--- config.mk ---
export PLATFORM = asap7
export DESIGN_NAME = div_unit_flat
export DESIGN_NICKNAME = d
export VERILOG_FILES = /design/src/rtl/div_if.sv /design/src/rtl/div_unit.sv /design/src/flat_wrapper.sv
export SDC_FILE = /design/constraint.sdc
export NUM_CORES = 1
export LEC_CHECK = 0
export BUFFER_PORTS_ARGS = -buffer_cell BUFx2_ASAP7_75t_R
export CAP_MARGIN = 20
export CORE_MARGIN = 3
export CORE_UTILIZATION = 60
export CORNER = BC
export DETAILED_ROUTE_END_ITERATION = 12
export GPL_ROUTABILITY_DRIVEN = 0
export PLACE_DENSITY_LB_ADDON = 0.12
export SLEW_MARGIN = 20
export SYNTH_ARGS = -nofsm -noshare
export SYNTH_HDL_FRONTEND = slang
export SYNTH_SLANG_ARGS = --single-unit
--- constraint.sdc ---
# times in ps, capacitances in fF
create_clock -name clk -period 675 [get_ports clk]
set_input_delay 33.75 -clock clk [delete_from_list [all_inputs] [get_ports clk]]
set_output_delay 33.75 -clock clk [all_outputs]
set_load 5 [all_outputs]
--- src/rtl/div_if.sv ---
// Request/response bundle between the control path and the RV32M divide unit.
// The requester drives the operation; the divider answers with status and write-back.
interface div_if #(
    parameter int XLEN = 32
);
    logic            Start;
    logic [2:0]      Funct3;
    logic [4:0]      Rd_in;
    logic [XLEN-1:0] Operand_a;
    logic [XLEN-1:0] Operand_b;
    logic            Busy;
    logic            Done;
    logic [XLEN-1:0] Result;
    logic [4:0]      Rd_out;
    logic            RegWrite_out;

    modport master (
        output Start, Funct3, Rd_in, Operand_a, Operand_b,
        input  Busy, Done, Result, Rd_out, RegWrite_out
    );

    modport slave (
        input  Start, Funct3, Rd_in, Operand_a, Operand_b,
        output Busy, Done, Result, Rd_out, RegWrite_out
    );
endinterface

--- src/rtl/div_unit.sv ---
// Iterative restoring divider for DIV/DIVU/REM/REMU, one quotient bit per cycle,
// with a one-cycle write-back pulse into the register file.
module div_unit #(
    parameter int XLEN = 32
) (
    input  logic  clk,
    input  logic  reset_n,
    div_if.slave  bus
);
    localparam int CW = $clog2(XLEN);
    localparam logic [XLEN-1:0] INT_MIN = {1'b1, {(XLEN-1){1'b0}}};

    typedef enum logic [1:0] {IDLE, CALC, DONE} state_t;

    state_t          state;
    logic [CW-1:0]   cnt;
    logic            op_rem, neg_q, neg_r;
    logic [4:0]      rd_q;
    logic [XLEN-1:0] divisor, rem, quo;

    logic            busy_r, done_r, regwrite_r;
    logic [XLEN-1:0] result_r;
    logic [4:0]      rd_out_r;

    // Decode of the request presented in IDLE
    logic            accept, is_signed, a_neg, b_neg, div_zero, ovf, special;
    logic [XLEN-1:0] a_mag, b_mag, sp_res;

    always_comb begin
        accept    = (state == IDLE) && bus.Start && bus.Funct3[2];
        is_signed = ~bus.Funct3[0];
        a_neg     = is_signed & bus.Operand_a[XLEN-1];
        b_neg     = is_signed & bus.Operand_b[XLEN-1];
        a_mag     = a_neg ? -bus.Operand_a : bus.Operand_a;
        b_mag     = b_neg ? -bus.Operand_b : bus.Operand_b;
        div_zero  = (bus.Operand_b == '0);
        ovf       = is_signed && (bus.Operand_a == INT_MIN) && (&bus.Operand_b);
        special   = div_zero | ovf;
        if (div_zero)
            sp_res = bus.Funct3[1] ? bus.Operand_a : '1;
        else
            sp_res = bus.Funct3[1] ? '0 : INT_MIN;
    end

    // One restoring step. The trial compare uses the full XLEN+1-bit shifted
    // remainder; when it succeeds the true difference always fits in XLEN bits,
    // so the low-XLEN subtraction is exact.
    logic [XLEN:0]   shifted;
    logic            ge;
    logic [XLEN-1:0] diff_lo, new_rem, new_quo, fin_q, fin_r;

    always_comb begin
        shifted = {rem, quo[XLEN-1]};
        ge      = (shifted >= {1'b0, divisor});
        diff_lo = shifted[XLEN-1:0] - divisor;
        new_rem = ge ? diff_lo : shifted[XLEN-1:0];
        new_quo = {quo[XLEN-2:0], ge};
        fin_q   = neg_q ? -new_quo : new_quo;
        fin_r   = neg_r ? -new_rem : new_rem;
    end

    always_ff @(posedge clk or negedge reset_n) begin
        if (!reset_n) begin
            state      <= IDLE;
            cnt        <= '0;
            op_rem     <= 1'b0;
            neg_q      <= 1'b0;
            neg_r      <= 1'b0;
            rd_q       <= '0;
            divisor    <= '0;
            rem        <= '0;
            quo        <= '0;
            busy_r     <= 1'b0;
            done_r     <= 1'b0;
            regwrite_r <= 1'b0;
            result_r   <= '0;
            rd_out_r   <= '0;
        end else begin
            done_r     <= 1'b0;
            regwrite_r <= 1'b0;
            case (state)
                IDLE: begin
                    if (accept) begin
                        op_rem  <= bus.Funct3[1];
                        neg_q   <= a_neg ^ b_neg;
                        neg_r   <= a_neg;
                        rd_q    <= bus.Rd_in;
                        divisor <= b_mag;
                        rem     <= '0;
                        quo     <= a_mag;
                        cnt     <= '0;
                        busy_r  <= 1'b1;
                        if (special) begin
                            state      <= DONE;
                            result_r   <= sp_res;
                            rd_out_r   <= bus.Rd_in;
                            done_r     <= 1'b1;
                            regwrite_r <= |bus.Rd_in;
                        end else begin
                            state <= CALC;
                        end
                    end
                end
                CALC: begin
                    rem <= new_rem;
                    quo <= new_quo;
                    cnt <= cnt + CW'(1);
                    if (cnt == CW'(XLEN-1)) begin
                        state      <= DONE;
                        result_r   <= op_rem ? fin_r : fin_q;
                        rd_out_r   <= rd_q;
                        done_r     <= 1'b1;
                        regwrite_r <= |rd_q;
                    end
                end
                DONE: begin
                    state  <= IDLE;
                    busy_r <= 1'b0;
                end
                default: begin
                    state  <= IDLE;
                    busy_r <= 1'b0;
                end
            endcase
        end
    end

    assign bus.Busy         = busy_r;
    assign bus.Done         = done_r;
    assign bus.RegWrite_out = regwrite_r;
    assign bus.Result       = result_r;
    assign bus.Rd_out       = rd_out_r;
endmodule

--- src/flat_wrapper.sv ---
// flat-port wrapper written by rule: the top's interface ports become plain ports
module div_unit_flat 
#(
    parameter int XLEN = 32
)
  (clk, reset_n, bus_Start, bus_Funct3, bus_Rd_in, bus_Operand_a, bus_Operand_b, bus_Busy, bus_Done, bus_Result, bus_Rd_out, bus_RegWrite_out);
  div_if #(.XLEN(XLEN)) bus_i ();
  input  logic clk;
  input  logic reset_n;
  input wire logic [$bits(bus_i.Start)-1:0] bus_Start;
  input wire logic [$bits(bus_i.Funct3)-1:0] bus_Funct3;
  input wire logic [$bits(bus_i.Rd_in)-1:0] bus_Rd_in;
  input wire logic [$bits(bus_i.Operand_a)-1:0] bus_Operand_a;
  input wire logic [$bits(bus_i.Operand_b)-1:0] bus_Operand_b;
  output wire logic [$bits(bus_i.Busy)-1:0] bus_Busy;
  output wire logic [$bits(bus_i.Done)-1:0] bus_Done;
  output wire logic [$bits(bus_i.Result)-1:0] bus_Result;
  output wire logic [$bits(bus_i.Rd_out)-1:0] bus_Rd_out;
  output wire logic [$bits(bus_i.RegWrite_out)-1:0] bus_RegWrite_out;
  assign bus_i.Start = bus_Start;
  assign bus_i.Funct3 = bus_Funct3;
  assign bus_i.Rd_in = bus_Rd_in;
  assign bus_i.Operand_a = bus_Operand_a;
  assign bus_i.Operand_b = bus_Operand_b;
  assign bus_Busy = bus_i.Busy;
  assign bus_Done = bus_i.Done;
  assign bus_Result = bus_i.Result;
  assign bus_Rd_out = bus_i.Rd_out;
  assign bus_RegWrite_out = bus_i.RegWrite_out;
  div_unit #(.XLEN(XLEN)) u_core (.clk(clk), .reset_n(reset_n), .bus(bus_i));
endmodule
==> results of run 1 <==
cells by family (layout without fill, tap and decap cells):
logic type	after synthesis	count (layout)
AOI/OAI and AO/OA	528	528
buffers and inverters	218	304
adders and majority gates	8	8
and+or+nand+nor	526	526
other	1	151
xor gates and xnor gates	169	169
DFF	151	151
routing by layer:
layer  track usage  vias up
M1               -     6088
M2          0.2413     9269
M3          0.2050     1446
M4         0.04480      138
M5         0.02360        2
M6               0        0
M7               0        -
report_power, final:
group | internal [mW] | leakage (nW) | switching [mW] | total, mW
logic | 1.37 | 114 | 1.36 | 2.74
clock network | 0.194 | 4.79 | 0.141 | 0.335
registers | 0.547 | 17.5 | 0.265 | 0.811
through the flow:
| stage | util | instance area [um2] | power [mW] |
|---|---|---|---|
| after floorplan | - | 215.3 | 3.169 |
| after global placement | 0.6496 | 221.5 | 3.490 |
| after detailed placement | 0.6496 | 221.5 | 3.512 |
| after CTS | 0.6701 | 228.5 | 3.851 |
| after global routing | 0.6705 | 228.7 | 3.992 |
| final | 0.6705 | 228.7 | 3.884 |
worst paths after layout:
check,depth (start not counted),endpoint,slack (ps)
min,3,u_core.bus.Result[23],1
min reg2reg,1,u_core.bus.Result[24],39
max reg2reg,14,u_core.bus.Result[22],153
max in group asynchronous,4,u_core.divisor[29],560
min in group clk,3,u_core.divisor[24],2
max,14,u_core.bus.Result[22],153
layout by cell type (no fill, tap or decap), types with 3 or more instances in the layout:
cell type	instances
TIEHIx1_ASAP7_75t_R	151
BUFx2_ASAP7_75t_R	139
INVx1_ASAP7_75t_R	124
AND2x2_ASAP7_75t_R	101
BUFx8_ASAP7_75t_R	4
AO22x1_ASAP7_75t_R	15
OAI21x1_ASAP7_75t_R	61
AO31x2_ASAP7_75t_R	3
AO21x1_ASAP7_75t_R	114
INVx3_ASAP7_75t_R	4
NAND2x1_ASAP7_75t_R	96
AO32x1_ASAP7_75t_R	27
OR2x2_ASAP7_75t_R	31
AND3x1_ASAP7_75t_R	82
NOR3x1_ASAP7_75t_R	10
INVx5_ASAP7_75t_R	3
AO221x1_ASAP7_75t_R	23
XNOR2x2_ASAP7_75t_R	131
AOI22x1_ASAP7_75t_R	8
BUFx3_ASAP7_75t_R	8
OA21x2_ASAP7_75t_R	124
OAI22x1_ASAP7_75t_R	21
DFFASRHQNx1_ASAP7_75t_R	151
OR5x1_ASAP7_75t_R	10
NOR2x1_ASAP7_75t_R	36
OR4x1_ASAP7_75t_R	15
MAJx2_ASAP7_75t_R	7
OR3x1_ASAP7_75t_R	72
AOI221x1_ASAP7_75t_R	8
XOR2x2_ASAP7_75t_R	38
OA211x2_ASAP7_75t_R	60
OA31x2_ASAP7_75t_R	4
AND5x1_ASAP7_75t_R	19
AOI21x1_ASAP7_75t_R	29
AND4x1_ASAP7_75t_R	41
BUFx10_ASAP7_75t_R	16
NAND3x1_ASAP7_75t_R	9
AOI211x1_ASAP7_75t_R	10
OA222x2_ASAP7_75t_R	15
worst reg2reg max path: cells and delay by family, from the launching register on:
kind / cells / stage delay, ps
AO/OA/AOI/OAI: 7 / 229
AND/OR/NAND/NOR: 6 / 179
flip-flops: 1 / 61
XOR/XNOR: 1 / 39
registers in the layout, indices dropped and copies added, names as in the netlist:
signal / cells
u_core.rem: 32
u_core.bus.Busy: 1
u_core.cnt: 5
u_core.divisor: 32
u_core.bus.Result: 32
u_core.op_rem: 1
u_core.neg_q: 1
u_core.bus.RegWrite_out: 1
u_core.bus.Done: 1
u_core.state: 2
u_core.quo: 32
u_core.bus.Rd_out: 5
u_core.rd_q: 5
u_core.neg_r: 1
Yosys cell counts (2+ instances only):
master                   count
XOR2x2_ASAP7_75t_R          38
BUFx3_ASAP7_75t_R            3
OR3x1_ASAP7_75t_R           72
OAI21x1_ASAP7_75t_R         61
OR4x1_ASAP7_75t_R           15
AOI22x1_ASAP7_75t_R          8
OR5x1_ASAP7_75t_R           10
AO22x1_ASAP7_75t_R          15
OA211x2_ASAP7_75t_R         60
NAND2x1_ASAP7_75t_R         97
AOI211x1_ASAP7_75t_R        10
AND4x1_ASAP7_75t_R          41
AO32x1_ASAP7_75t_R          27
OA21x2_ASAP7_75t_R         124
AO211x2_ASAP7_75t_R          2
OA222x2_ASAP7_75t_R         15
BUFx2_ASAP7_75t_R           88
XNOR2x2_ASAP7_75t_R        131
AND5x1_ASAP7_75t_R          19
NOR2x1_ASAP7_75t_R          36
AND3x1_ASAP7_75t_R          82
AO31x2_ASAP7_75t_R           3
AOI221x1_ASAP7_75t_R         8
OR2x2_ASAP7_75t_R           31
AO21x1_ASAP7_75t_R         114
AOI21x1_ASAP7_75t_R         29
OA31x2_ASAP7_75t_R           4
OAI22x1_ASAP7_75t_R         21
AO221x1_ASAP7_75t_R         23
OA22x2_ASAP7_75t_R           2
BUFx6f_ASAP7_75t_R           2
DFFASRHQNx1_ASAP7_75t_R    151
NOR3x1_ASAP7_75t_R          10
NAND3x1_ASAP7_75t_R         10
MAJx2_ASAP7_75t_R            7
INVx1_ASAP7_75t_R          124
AND2x2_ASAP7_75t_R         101
cell type report:
cell class | count | area (um2) | area share
multi-input combinational | 1231 | 139.2 | 0.6085
sequential | 151 | 57.24 | 0.2503
timing repair buffer | 148 | 10.98 | 0.04801
tie | 151 | 6.605 | 0.02888
inverter | 125 | 5.497 | 0.02404
clock buffer | 23 | 4.534 | 0.01983
tap | 136 | 3.966 | 0.01734
clock inverter | 8 | 0.6998 | 0.003060
==> metrics, run 1 <==
outcome complete, no violations; CP startpoint u_core.divisor[28]; CTS tree done; Via-to-Cell Ratio 8.587; kind of end point of the critical path register; floorplan die area 607.6 um2; maximum fanout encountered on the critical timing path 39; top cell type's share of synthesized area 0.2743; length of routed M4 wiring 885 um; Final Cycle Share 0.7740; cell at the slowest stage of the critical path OA21x2_ASAP7_75t_R; Place WS 123.8 ps; Setup Total Neg Slack 0 ps; cells traversed along the worst timing path XNOR2x2 -> AND2x2 -> AO32x1 -> AO221x1 -> NOR2x1 -> AND2x2 -> OA21x2 -> NOR3x1 -> OA211x2 -> AND3x1 -> NAND3x1 -> AOI221x1 -> AOI221x1 -> AO221x1; clock-pin slew of the registers on the worst-case setup and hold paths 13 ps; number of register bits inferred by synthesis 151; GR Util All Layers 0.1056; cts-stage hold buffer count 24; fraction of the mapped netlist area in compound gates 0.2946; dominant synthesized flop cell DFFASRHQNx1_ASAP7_75t_R; number of routed nets with antenna violations 0; wire length on M2 1864 um; # diodes 0; min cycle time layout 522.4 ps; hold violation count in the final report 0; root buffer cell BUFx4_ASAP7_75t_R; area share of fa/ha/maj cells after synthesis 0.005379; TritonRoute pass-1 iters 5; final standard cell count with taps included and fillers excluded 1,973; clock buffer depth 2; total via count after detailed routing 16,940; worst slew margin relative to its limit 0.2661; power per cell area 16,980 nW/um2; total M3 wirelength after detailed routing 2622 um; library cells used by synthesis 44; largest net degree at the start of global routing 101; Max Transition Viols Final 0; PortBufs 114; Crit path max-delay family compound AO/OA/AOI/OAI gates; RSZ-0062 raised after global routing no; crit path buf inv count 0; proportion of synthesized flip-flops having asynchronous set or reset 1.000; final setup skew 6.319 ps; Critical Setup Path Class register to register; remaining global-route overflow 0; initial cell density of the core 0.6120; Total Nets Final 1,901; Fmax 1914 MHz; maxcap violations 0; combinational family with the most area after synthesis compound AO/OA/AOI/OAI gates; instance count of the mapped netlist 1,601; worst hold slack 1.189 ps; Layout area overhead 9.563%; top-level port count 115; Max rail drop VDD 5.025 mV; Row Count 68; Clock Latency Late Sink 66 ps; final-layout fill cell count 1,855; routed len/inst 2.802 um; LEAKAGE 136.0 nW; proportion of synthesized chip area in sequential cells 0.2743; WL final 5528 um; worst stage delay on the critical path 69 ps; dominant cells by area after synthesis DFFASRHQNx1_ASAP7_75t_R (27%), XNOR2x2_ASAP7_75t_R (10%), OA21x2_ASAP7_75t_R (6.1%); Placed Cells 1,916; wire length of the first global-routing pass 8272 um; total number of H-tree levels 4; Post-CTS Setup Repair Bufs 0; critical path launch point type register; post-synthesis average cell area 0.1304 um2; Reg2Reg Launch Point u_core.divisor[28]; number of DRC markers after the initial detailed-route iteration 364; Clock Sink Count 151; # setup viols final 0; horizontal extent of the die 24.65 um; sum of net half-perimeters after detailed placement 4214 um; quantity of gates resized following cts 0; required time at the endpoint of the critical path 725 ps; slack of the critical path 152.6 ps; Arr. time, crit path 572 ps; DRC violation count after routing 0; xor/xnor cell area share of the yosys netlist 0.1299; Slew @ Worst Pin 234.9 ps; Die Y 24.65 um; cell type contributing the most total cell area after synthesis DFFASRHQNx1_ASAP7_75t_R; via count of the first global-routing pass 14,590; type of the most critical hold path input port to async pin; fraction of layout instances using a drive strength above 1 0.3832; Synth warnings 1; total CTS buffers 17; post-synthesis share of cell area spent on and, or, nand and nor gates 0.2360; CORE AREA 341.1 um2; total standard cell area after synthesis 208.7 um2
(Power assumes the default switching activity.)
==> run 2, diff against run 1 <==
Clock period 675 ps to 500 ps, I/O delays scaled along.
==> run 2 against run 1 <==
  * Register-to-register slack lost 130 ps
  * Worst hold slack gained 0.63 ps
  * Global-route usage increased by 0.38 points
  * Setup slack worse by 130 ps
  * Sequential cell count stayed put
  * Clock power rose by 25%
  * Largest cell class unchanged
  * Utilization is 1.9 points higher
  * Non-clock buffer count up 87
  * Critical endpoint is now u_core.bus.Result[28]
==> metrics, run 2 (synthesized netlist as in run 1, its figures left out) <==
hold path start bus_Operand_b[23]; kind of end point of the critical path register; net switching power of the design 2.403 mW (+36%); GR Util All Layers 0.1095 (+0.003828); worst slew margin relative to its limit 0.2765 (+0.01040); number of routed nets with antenna violations 0 (unchanged); Via-to-Cell Ratio 8.499 (-1.0%); routed len/inst 2.790 um (-0.42%); Arr. time, crit path 527 ps (-45 ps); hold violation count in the final report 0 (unchanged); outcome complete, no violations; # diodes 0 (unchanged); CORE AREA 341.1 um2 (unchanged); Place WS 17.98 ps (-105.8 ps); Layout area overhead 12.74%; Clock Sink Count 151 (unchanged); Row Count 68 (unchanged); total CTS buffers 17 (unchanged); end of the worst register-to-register path u_core.bus.Result[28]; most common library cell in the layout ignoring fill and taps BUFx2_ASAP7_75t_R; power per cell area 22,400 nW/um2 (+32%); Total Nets Final 1,989 (+4.6%); slack of the critical path 23.88 ps (-128.7 ps); final standard cell count with taps included and fillers excluded 2,058 (+4.3%); wire length of the first global-routing pass 8566 um (+3.6%); top-level port count 115 (unchanged); Worst Hold Path EP u_core.divisor[23]; type of the most critical hold path input port to register; hold path depth 3; remaining global-route overflow 0 (unchanged); Max Transition Viols Final 0 (unchanged); worst hold slack 1.818 ps (+0.6292 ps); required time at the endpoint of the critical path 551 ps (-173 ps); final-layout fill cell count 1,854 (-0.054%); commonest cells after routing, fill and taps aside BUFx2_ASAP7_75t_R (203), DFFASRHQNx1_ASAP7_75t_R (151), TIEHIx1_ASAP7_75t_R (151); floorplan die area 607.6 um2 (unchanged); setup slack, reg-to-reg 24 ps (-129 ps); WL final 5742 um (+3.9%); combinational share of power 0.721 (+0.016); Placed Cells 1,937 (+1.1%); CTS tree done; part of the power in the clock network 0.080 (-0.006); area post-placement 223.8 um2 (+1.0%); initial cell density of the core 0.6120 (unchanged); RSZ-0062 raised after global routing no; Critical Setup Path Class register to register; critical path launch point type register; LEAKAGE 141.0 nW (+3.7%); Final Cycle Share 0.9522 (+0.1783); quantity of gates resized following cts 0 (unchanged); clock buffer depth 2 (unchanged); root buffer cell BUFx4_ASAP7_75t_R; Layout Utilization 0.6899 (+0.01945); maxcap violations 0 (unchanged); overall power of the completed layout 5.271 mW (+36%); Fmax 2100 MHz (+9.7%); Clock Latency Late Sink 67 ps (about the same); Setup Total Neg Slack 0 ps (unchanged); Slew @ Worst Pin 231.5 ps (-3.328 ps); worst-case reg-to-reg path depth 15 (+1); net switching share of the total power 0.4559 (about the same); min cycle time layout 476.1 ps (-46.32 ps); fraction of layout instances using a drive strength above 1 0.4105 (+0.02728); TritonRoute pass-1 iters 4 (-1); via count of the first global-routing pass 15,080 (+3.3%); number of DRC markers after the initial detailed-route iteration 576 (+58%); horizontal extent of the die 24.65 um (unchanged); clock-pin slew of the registers on the worst-case setup and hold paths 13 ps (about the same); PortBufs 114 (unchanged); total via count after detailed routing 17,490 (+3.2%); DRC violation count after routing 0 (unchanged); total number of H-tree levels 4 (unchanged); # setup viols final 0 (unchanged); sum of net half-perimeters after detailed placement 4294 um (+1.9%); Die Y 24.65 um (unchanged); cell internal pwr 2.868 mW (+36%); largest net degree at the start of global routing 93 (-7.9%); Reg2Reg Launch Point u_core.rem[0]; maximum fanout encountered on the critical timing path 10 (-74%); Finished Cell Area 235.3 um2 (+2.9%); final setup skew 5.150 ps (-1.169 ps); Max rail drop VDD 7.335 mV (+46%); sequential share of power 0.200 (-0.009)
[run 2: worst max path at each step]
stage,from,endpoint,cells after the start
4_1_cts,u_core.rem[0],u_core.bus.Result[28],14
2_1_floorplan,u_core.divisor[1],u_core.bus.Result[29],16
3_3_place_gp,bus_Operand_b[0],u_core.bus.Result[9],16
3_5_place_dp,bus_Operand_b[0],u_core.bus.Result[9],16
6_report,u_core.rem[0],u_core.bus.Result[28],15
5_1_grt,u_core.rem[0],u_core.bus.Result[28],14
[run 2: power by group through the flow]
| stage | registers [mW] | clock network, mW | logic (mW) |
|---|---|---|---|
| final | 1.05 | 0.420 | 3.80 |
| after global routing | 1.07 | 0.434 | 3.92 |
| after CTS | 1.05 | 0.418 | 3.74 |
| after detailed placement | 1.06 | 0 | 3.71 |
| after global placement | 1.05 | 0 | 3.68 |
| after floorplan | 0.953 | 0 | 3.33 |
[run 2: final cells by class]
cell class / instances / area, um2 / area share
Clock buffer: 21 / 4.024 / 0.01710
Clock inverter: 7 / 0.5832 / 0.002478
Inverter: 125 / 5.497 / 0.02336
Multi-Input combinational cell: 1232 / 139.3 / 0.5918
Sequential cell: 151 / 57.24 / 0.2433
Tap cell: 136 / 3.966 / 0.01685
Tie cell: 151 / 6.605 / 0.02807
Timing Repair Buffer: 235 / 18.14 / 0.07708
[run 2: metal layers]
layer  routed length [um]  global-route usage  up-vias
M4                    954             0.04662      126
M2                   1939              0.2521     9542
M5                    142             0.02173        0
M6                      0                   0        0
M1                      -                   -     6263
M3                   2706              0.2125     1559
M7                      0                   0        -
[run 2: critical path: stages, from the launching register on]
cell	delay [ps]
DFFASRHQNx1_ASAP7_75t_R	60
OA211x2_ASAP7_75t_R	38
AOI221x1_ASAP7_75t_R	25
AO21x1_ASAP7_75t_R	23
AND5x1_ASAP7_75t_R	40
NOR3x1_ASAP7_75t_R	31
OAI21x1_ASAP7_75t_R	19
BUFx6f_ASAP7_75t_R	18
BUFx3_ASAP7_75t_R	14
AND4x1_ASAP7_75t_R	26
OA31x2_ASAP7_75t_R	26
AND3x1_ASAP7_75t_R	40
AND4x1_ASAP7_75t_R	40
AND4x1_ASAP7_75t_R	24
OR3x1_ASAP7_75t_R	12
AO221x1_ASAP7_75t_R	18
[run 2: repair_timing]
action,CTS,global route
hold endpoints to repair,123,0
hold buffers,89,0
setup buffers,0,3
setup endpoints to repair,0,1
==> run 3, diff against run 2 <==
Settings changed: RECOVER_POWER set to 100.
==> run 3 against run 2 <==
  * Critical path depth shrank 1
  * Cell area shrank 0.28%
  * Clock power about the same
  * Clock skew is 0.24 ps higher
  * Non-clock buffer count is the same
  * Die area unchanged
  * Sequential cell count did not move
  * Worst hold slack gained 0.23 ps
  * Power barely moved
  * Critical endpoint is now u_core.bus.Result[31]
  * Largest cell class unchanged
  * Highest routed layer unchanged
==> metrics, run 3 (synthesized netlist as in run 1, its figures left out) <==
# setup viols final 0 (unchanged); total area of multi-input combinational cells 139.2 um2 (about the same); Via-to-Cell Ratio 8.551 (+0.62%); via count of the first global-routing pass 15,080 (unchanged); Slew @ Worst Pin 320.0 ps (+88.44 ps); Clock Latency Late Sink 67 ps (about the same); number of DRC markers after the initial detailed-route iteration 538 (-6.6%); initial cell density of the core 0.6120 (unchanged); LEAKAGE 139.8 nW (-0.84%); commonest cells after routing, fill and taps aside BUFx2_ASAP7_75t_R (216), DFFASRHQNx1_ASAP7_75t_R (151), TIEHIx1_ASAP7_75t_R (151); Arr. time, crit path 531 ps (+4 ps); cell at the slowest stage of the critical path DFFASRHQNx1_ASAP7_75t_R; routed len/inst 2.794 um (+0.14%); worst stage delay on the critical path 61 ps (about the same); critical path launch point type register; RSZ-0062 raised after global routing no; Die Y 24.65 um (unchanged); DRC violation count after routing 0 (unchanged); Fmax 2075 MHz (-1.2%); required time at the endpoint of the critical path 549 ps (-2 ps); most common library cell in the layout ignoring fill and taps BUFx2_ASAP7_75t_R; total CTS buffers 17 (unchanged); Row Count 68 (unchanged); Crit path max-delay family compound AO/OA/AOI/OAI gates; total via count after detailed routing 17,600 (+0.62%); type of the most critical hold path input port to register; PortBufs 114 (unchanged); CORE AREA 341.1 um2 (unchanged); setup slack, reg-to-reg 18 ps (-6 ps); wire length on M2 1921 um (-0.93%); Placed Cells 1,937 (unchanged); maximum fanout encountered on the critical timing path 11 (+1); Total Nets Final 1,989 (unchanged); remaining global-route overflow 0 (unchanged); final setup skew 5.390 ps (+0.2405 ps); # diodes 0 (unchanged); largest net degree at the start of global routing 93 (unchanged); top-level port count 115 (unchanged); Layout area overhead 12.43%; WL final 5750 um (+0.14%); clock buffer depth 2 (unchanged); total M3 wirelength after detailed routing 2710 um (+0.15%); outcome complete, no violations; power per cell area 22,450 nW/um2 (+0.24%); wire length of the first global-routing pass 8566 um (unchanged); total number of H-tree levels 4 (unchanged); cells traversed along the worst timing path OA211x2 -> AOI221x1 -> AO21x1 -> AND5x1 -> NOR3x1 -> OA21x2 -> BUFx2 -> OR3x1 -> XNOR2x2 -> AND4x1 -> AND5x1 -> OA21x2 -> XOR2x2 -> AO21x1; CTS tree done; sum of net half-perimeters after detailed placement 4294 um (unchanged); length of routed M4 wiring 982 um (+2.9%); kind of end point of the critical path register; sequential standard cell area 57.24 um2 (unchanged); Clock Sink Count 151 (unchanged); horizontal extent of the die 24.65 um (unchanged); TritonRoute pass-1 iters 4 (unchanged); min cycle time layout 481.9 ps (+5.786 ps); final standard cell count with taps included and fillers excluded 2,058 (unchanged); maxcap violations 0 (unchanged); number of routed nets with antenna violations 0 (unchanged); hold violation count in the final report 0 (unchanged); floorplan die area 607.6 um2 (unchanged); worst slew margin relative to its limit 0.00009055 (-0.2764); Setup Total Neg Slack 0 ps (unchanged); Max Transition Viols Final 0 (unchanged); GR Util All Layers 0.1095 (unchanged); final-layout fill cell count 1,861 (+0.38%); Max rail drop VDD 7.283 mV (-0.72%); Final Cycle Share 0.9638 (+0.01157); crit path buf inv count 1 (-1); Critical Setup Path Class register to register; clock-pin slew of the registers on the worst-case setup and hold paths 14 ps (about the same); fraction of layout instances using a drive strength above 1 0.4105 (unchanged); root buffer cell BUFx4_ASAP7_75t_R
[run 3: changes by cell type in the layout (fill, tap and decap cells not counted)]
cell	before	now
BUFx16f_ASAP7_75t_R	1	0
BUFx2_ASAP7_75t_R	203	216
AND2x2_ASAP7_75t_R	101	102
AND2x4_ASAP7_75t_R	1	0
BUFx3_ASAP7_75t_R	27	18
BUFx6f_ASAP7_75t_R	5	2
[run 3: report_power, final]
group          switching (mW)  leakage (nW)  internal, mW
combinational            1.90           118          1.90
sequential              0.315          17.5         0.737
clock                   0.189          4.21         0.231
total                    2.40           140          2.87
[run 3: path summary, 6_finish.rpt]
check / startpoint / end / cells after the start
worst min register to register: u_core.bus.Result[24] / u_core.bus.Result[24] / 1
worst max register to register: u_core.rem[0] / u_core.bus.Result[31] / 14
worst min-delay path: bus_Operand_b[15] / u_core.divisor[15] / 5
worst max-delay path: u_core.rem[0] / u_core.bus.Result[31] / 14
max in group asynchronous: reset_n / u_core.divisor[31] / 5
min in group asynchronous: reset_n / u_core.divisor[13] / 5
[run 3: per-layer routing]
| metal | up-vias | share of wire | GRT usage |
|---|---|---|---|
| M6 | 0 | 0 | 0 |
| M5 | 0 | 0.024 | 0.02173 |
| M4 | 126 | 0.17 | 0.04662 |
| M3 | 1582 | 0.47 | 0.2125 |
| M2 | 9627 | 0.33 | 0.2521 |
| M1 | 6263 | - | - |
| M7 | - | 0 | 0 |
[run 3: metrics by stage]
stage | hold slack [ps] | cell area [um2] | setup slack, ps | util | total power, mW
2_1_floorplan | 8.097 | 215.3 | 59.21 | - | 4.279
5_1_grt | 0.8545 | 234.7 | 9.716 | 0.6880 | 5.415
4_1_cts | 0.04873 | 234.9 | 17.45 | 0.6887 | 5.204
6_report | 2.046 | 234.7 | 18.09 | 0.6880 | 5.269
3_3_place_gp | 39.28 | 223.5 | 22.72 | 0.6552 | 4.733
3_5_place_dp | 39.07 | 223.8 | 17.98 | 0.6562 | 4.762
[run 3: worst register-to-register path, stage delays in order (launching register included)]
cell and delay (ps):
DFFASRHQNx1_ASAP7_75t_R 61, OA211x2_ASAP7_75t_R 39, AOI221x1_ASAP7_75t_R 25, AO21x1_ASAP7_75t_R 24
AND5x1_ASAP7_75t_R 40, NOR3x1_ASAP7_75t_R 32, OA21x2_ASAP7_75t_R 42, BUFx2_ASAP7_75t_R 31
OR3x1_ASAP7_75t_R 24, XNOR2x2_ASAP7_75t_R 28, AND4x1_ASAP7_75t_R 30, AND5x1_ASAP7_75t_R 33
OA21x2_ASAP7_75t_R 18, XOR2x2_ASAP7_75t_R 25, AO21x1_ASAP7_75t_R 13
[run 3: area by class of cell]
cell class / count / area share
clock buffer: 21 / 0.01715
inverter: 125 / 0.02342
tap: 136 / 0.01690
timing repair buffer: 235 / 0.07475
clock inverter: 7 / 0.002485
sequential: 151 / 0.2439
multi-input combinational: 1232 / 0.5932
tie: 151 / 0.02815
[run 3: repair_timing]
item / in CTS / in global routing
setup buffers: 0 / 3
gates resized for setup: 0 / 0
hold buffers: 89 / 0
endpoints found under the hold margin: 123 / 0
endpoints found under the setup margin: 0 / 1
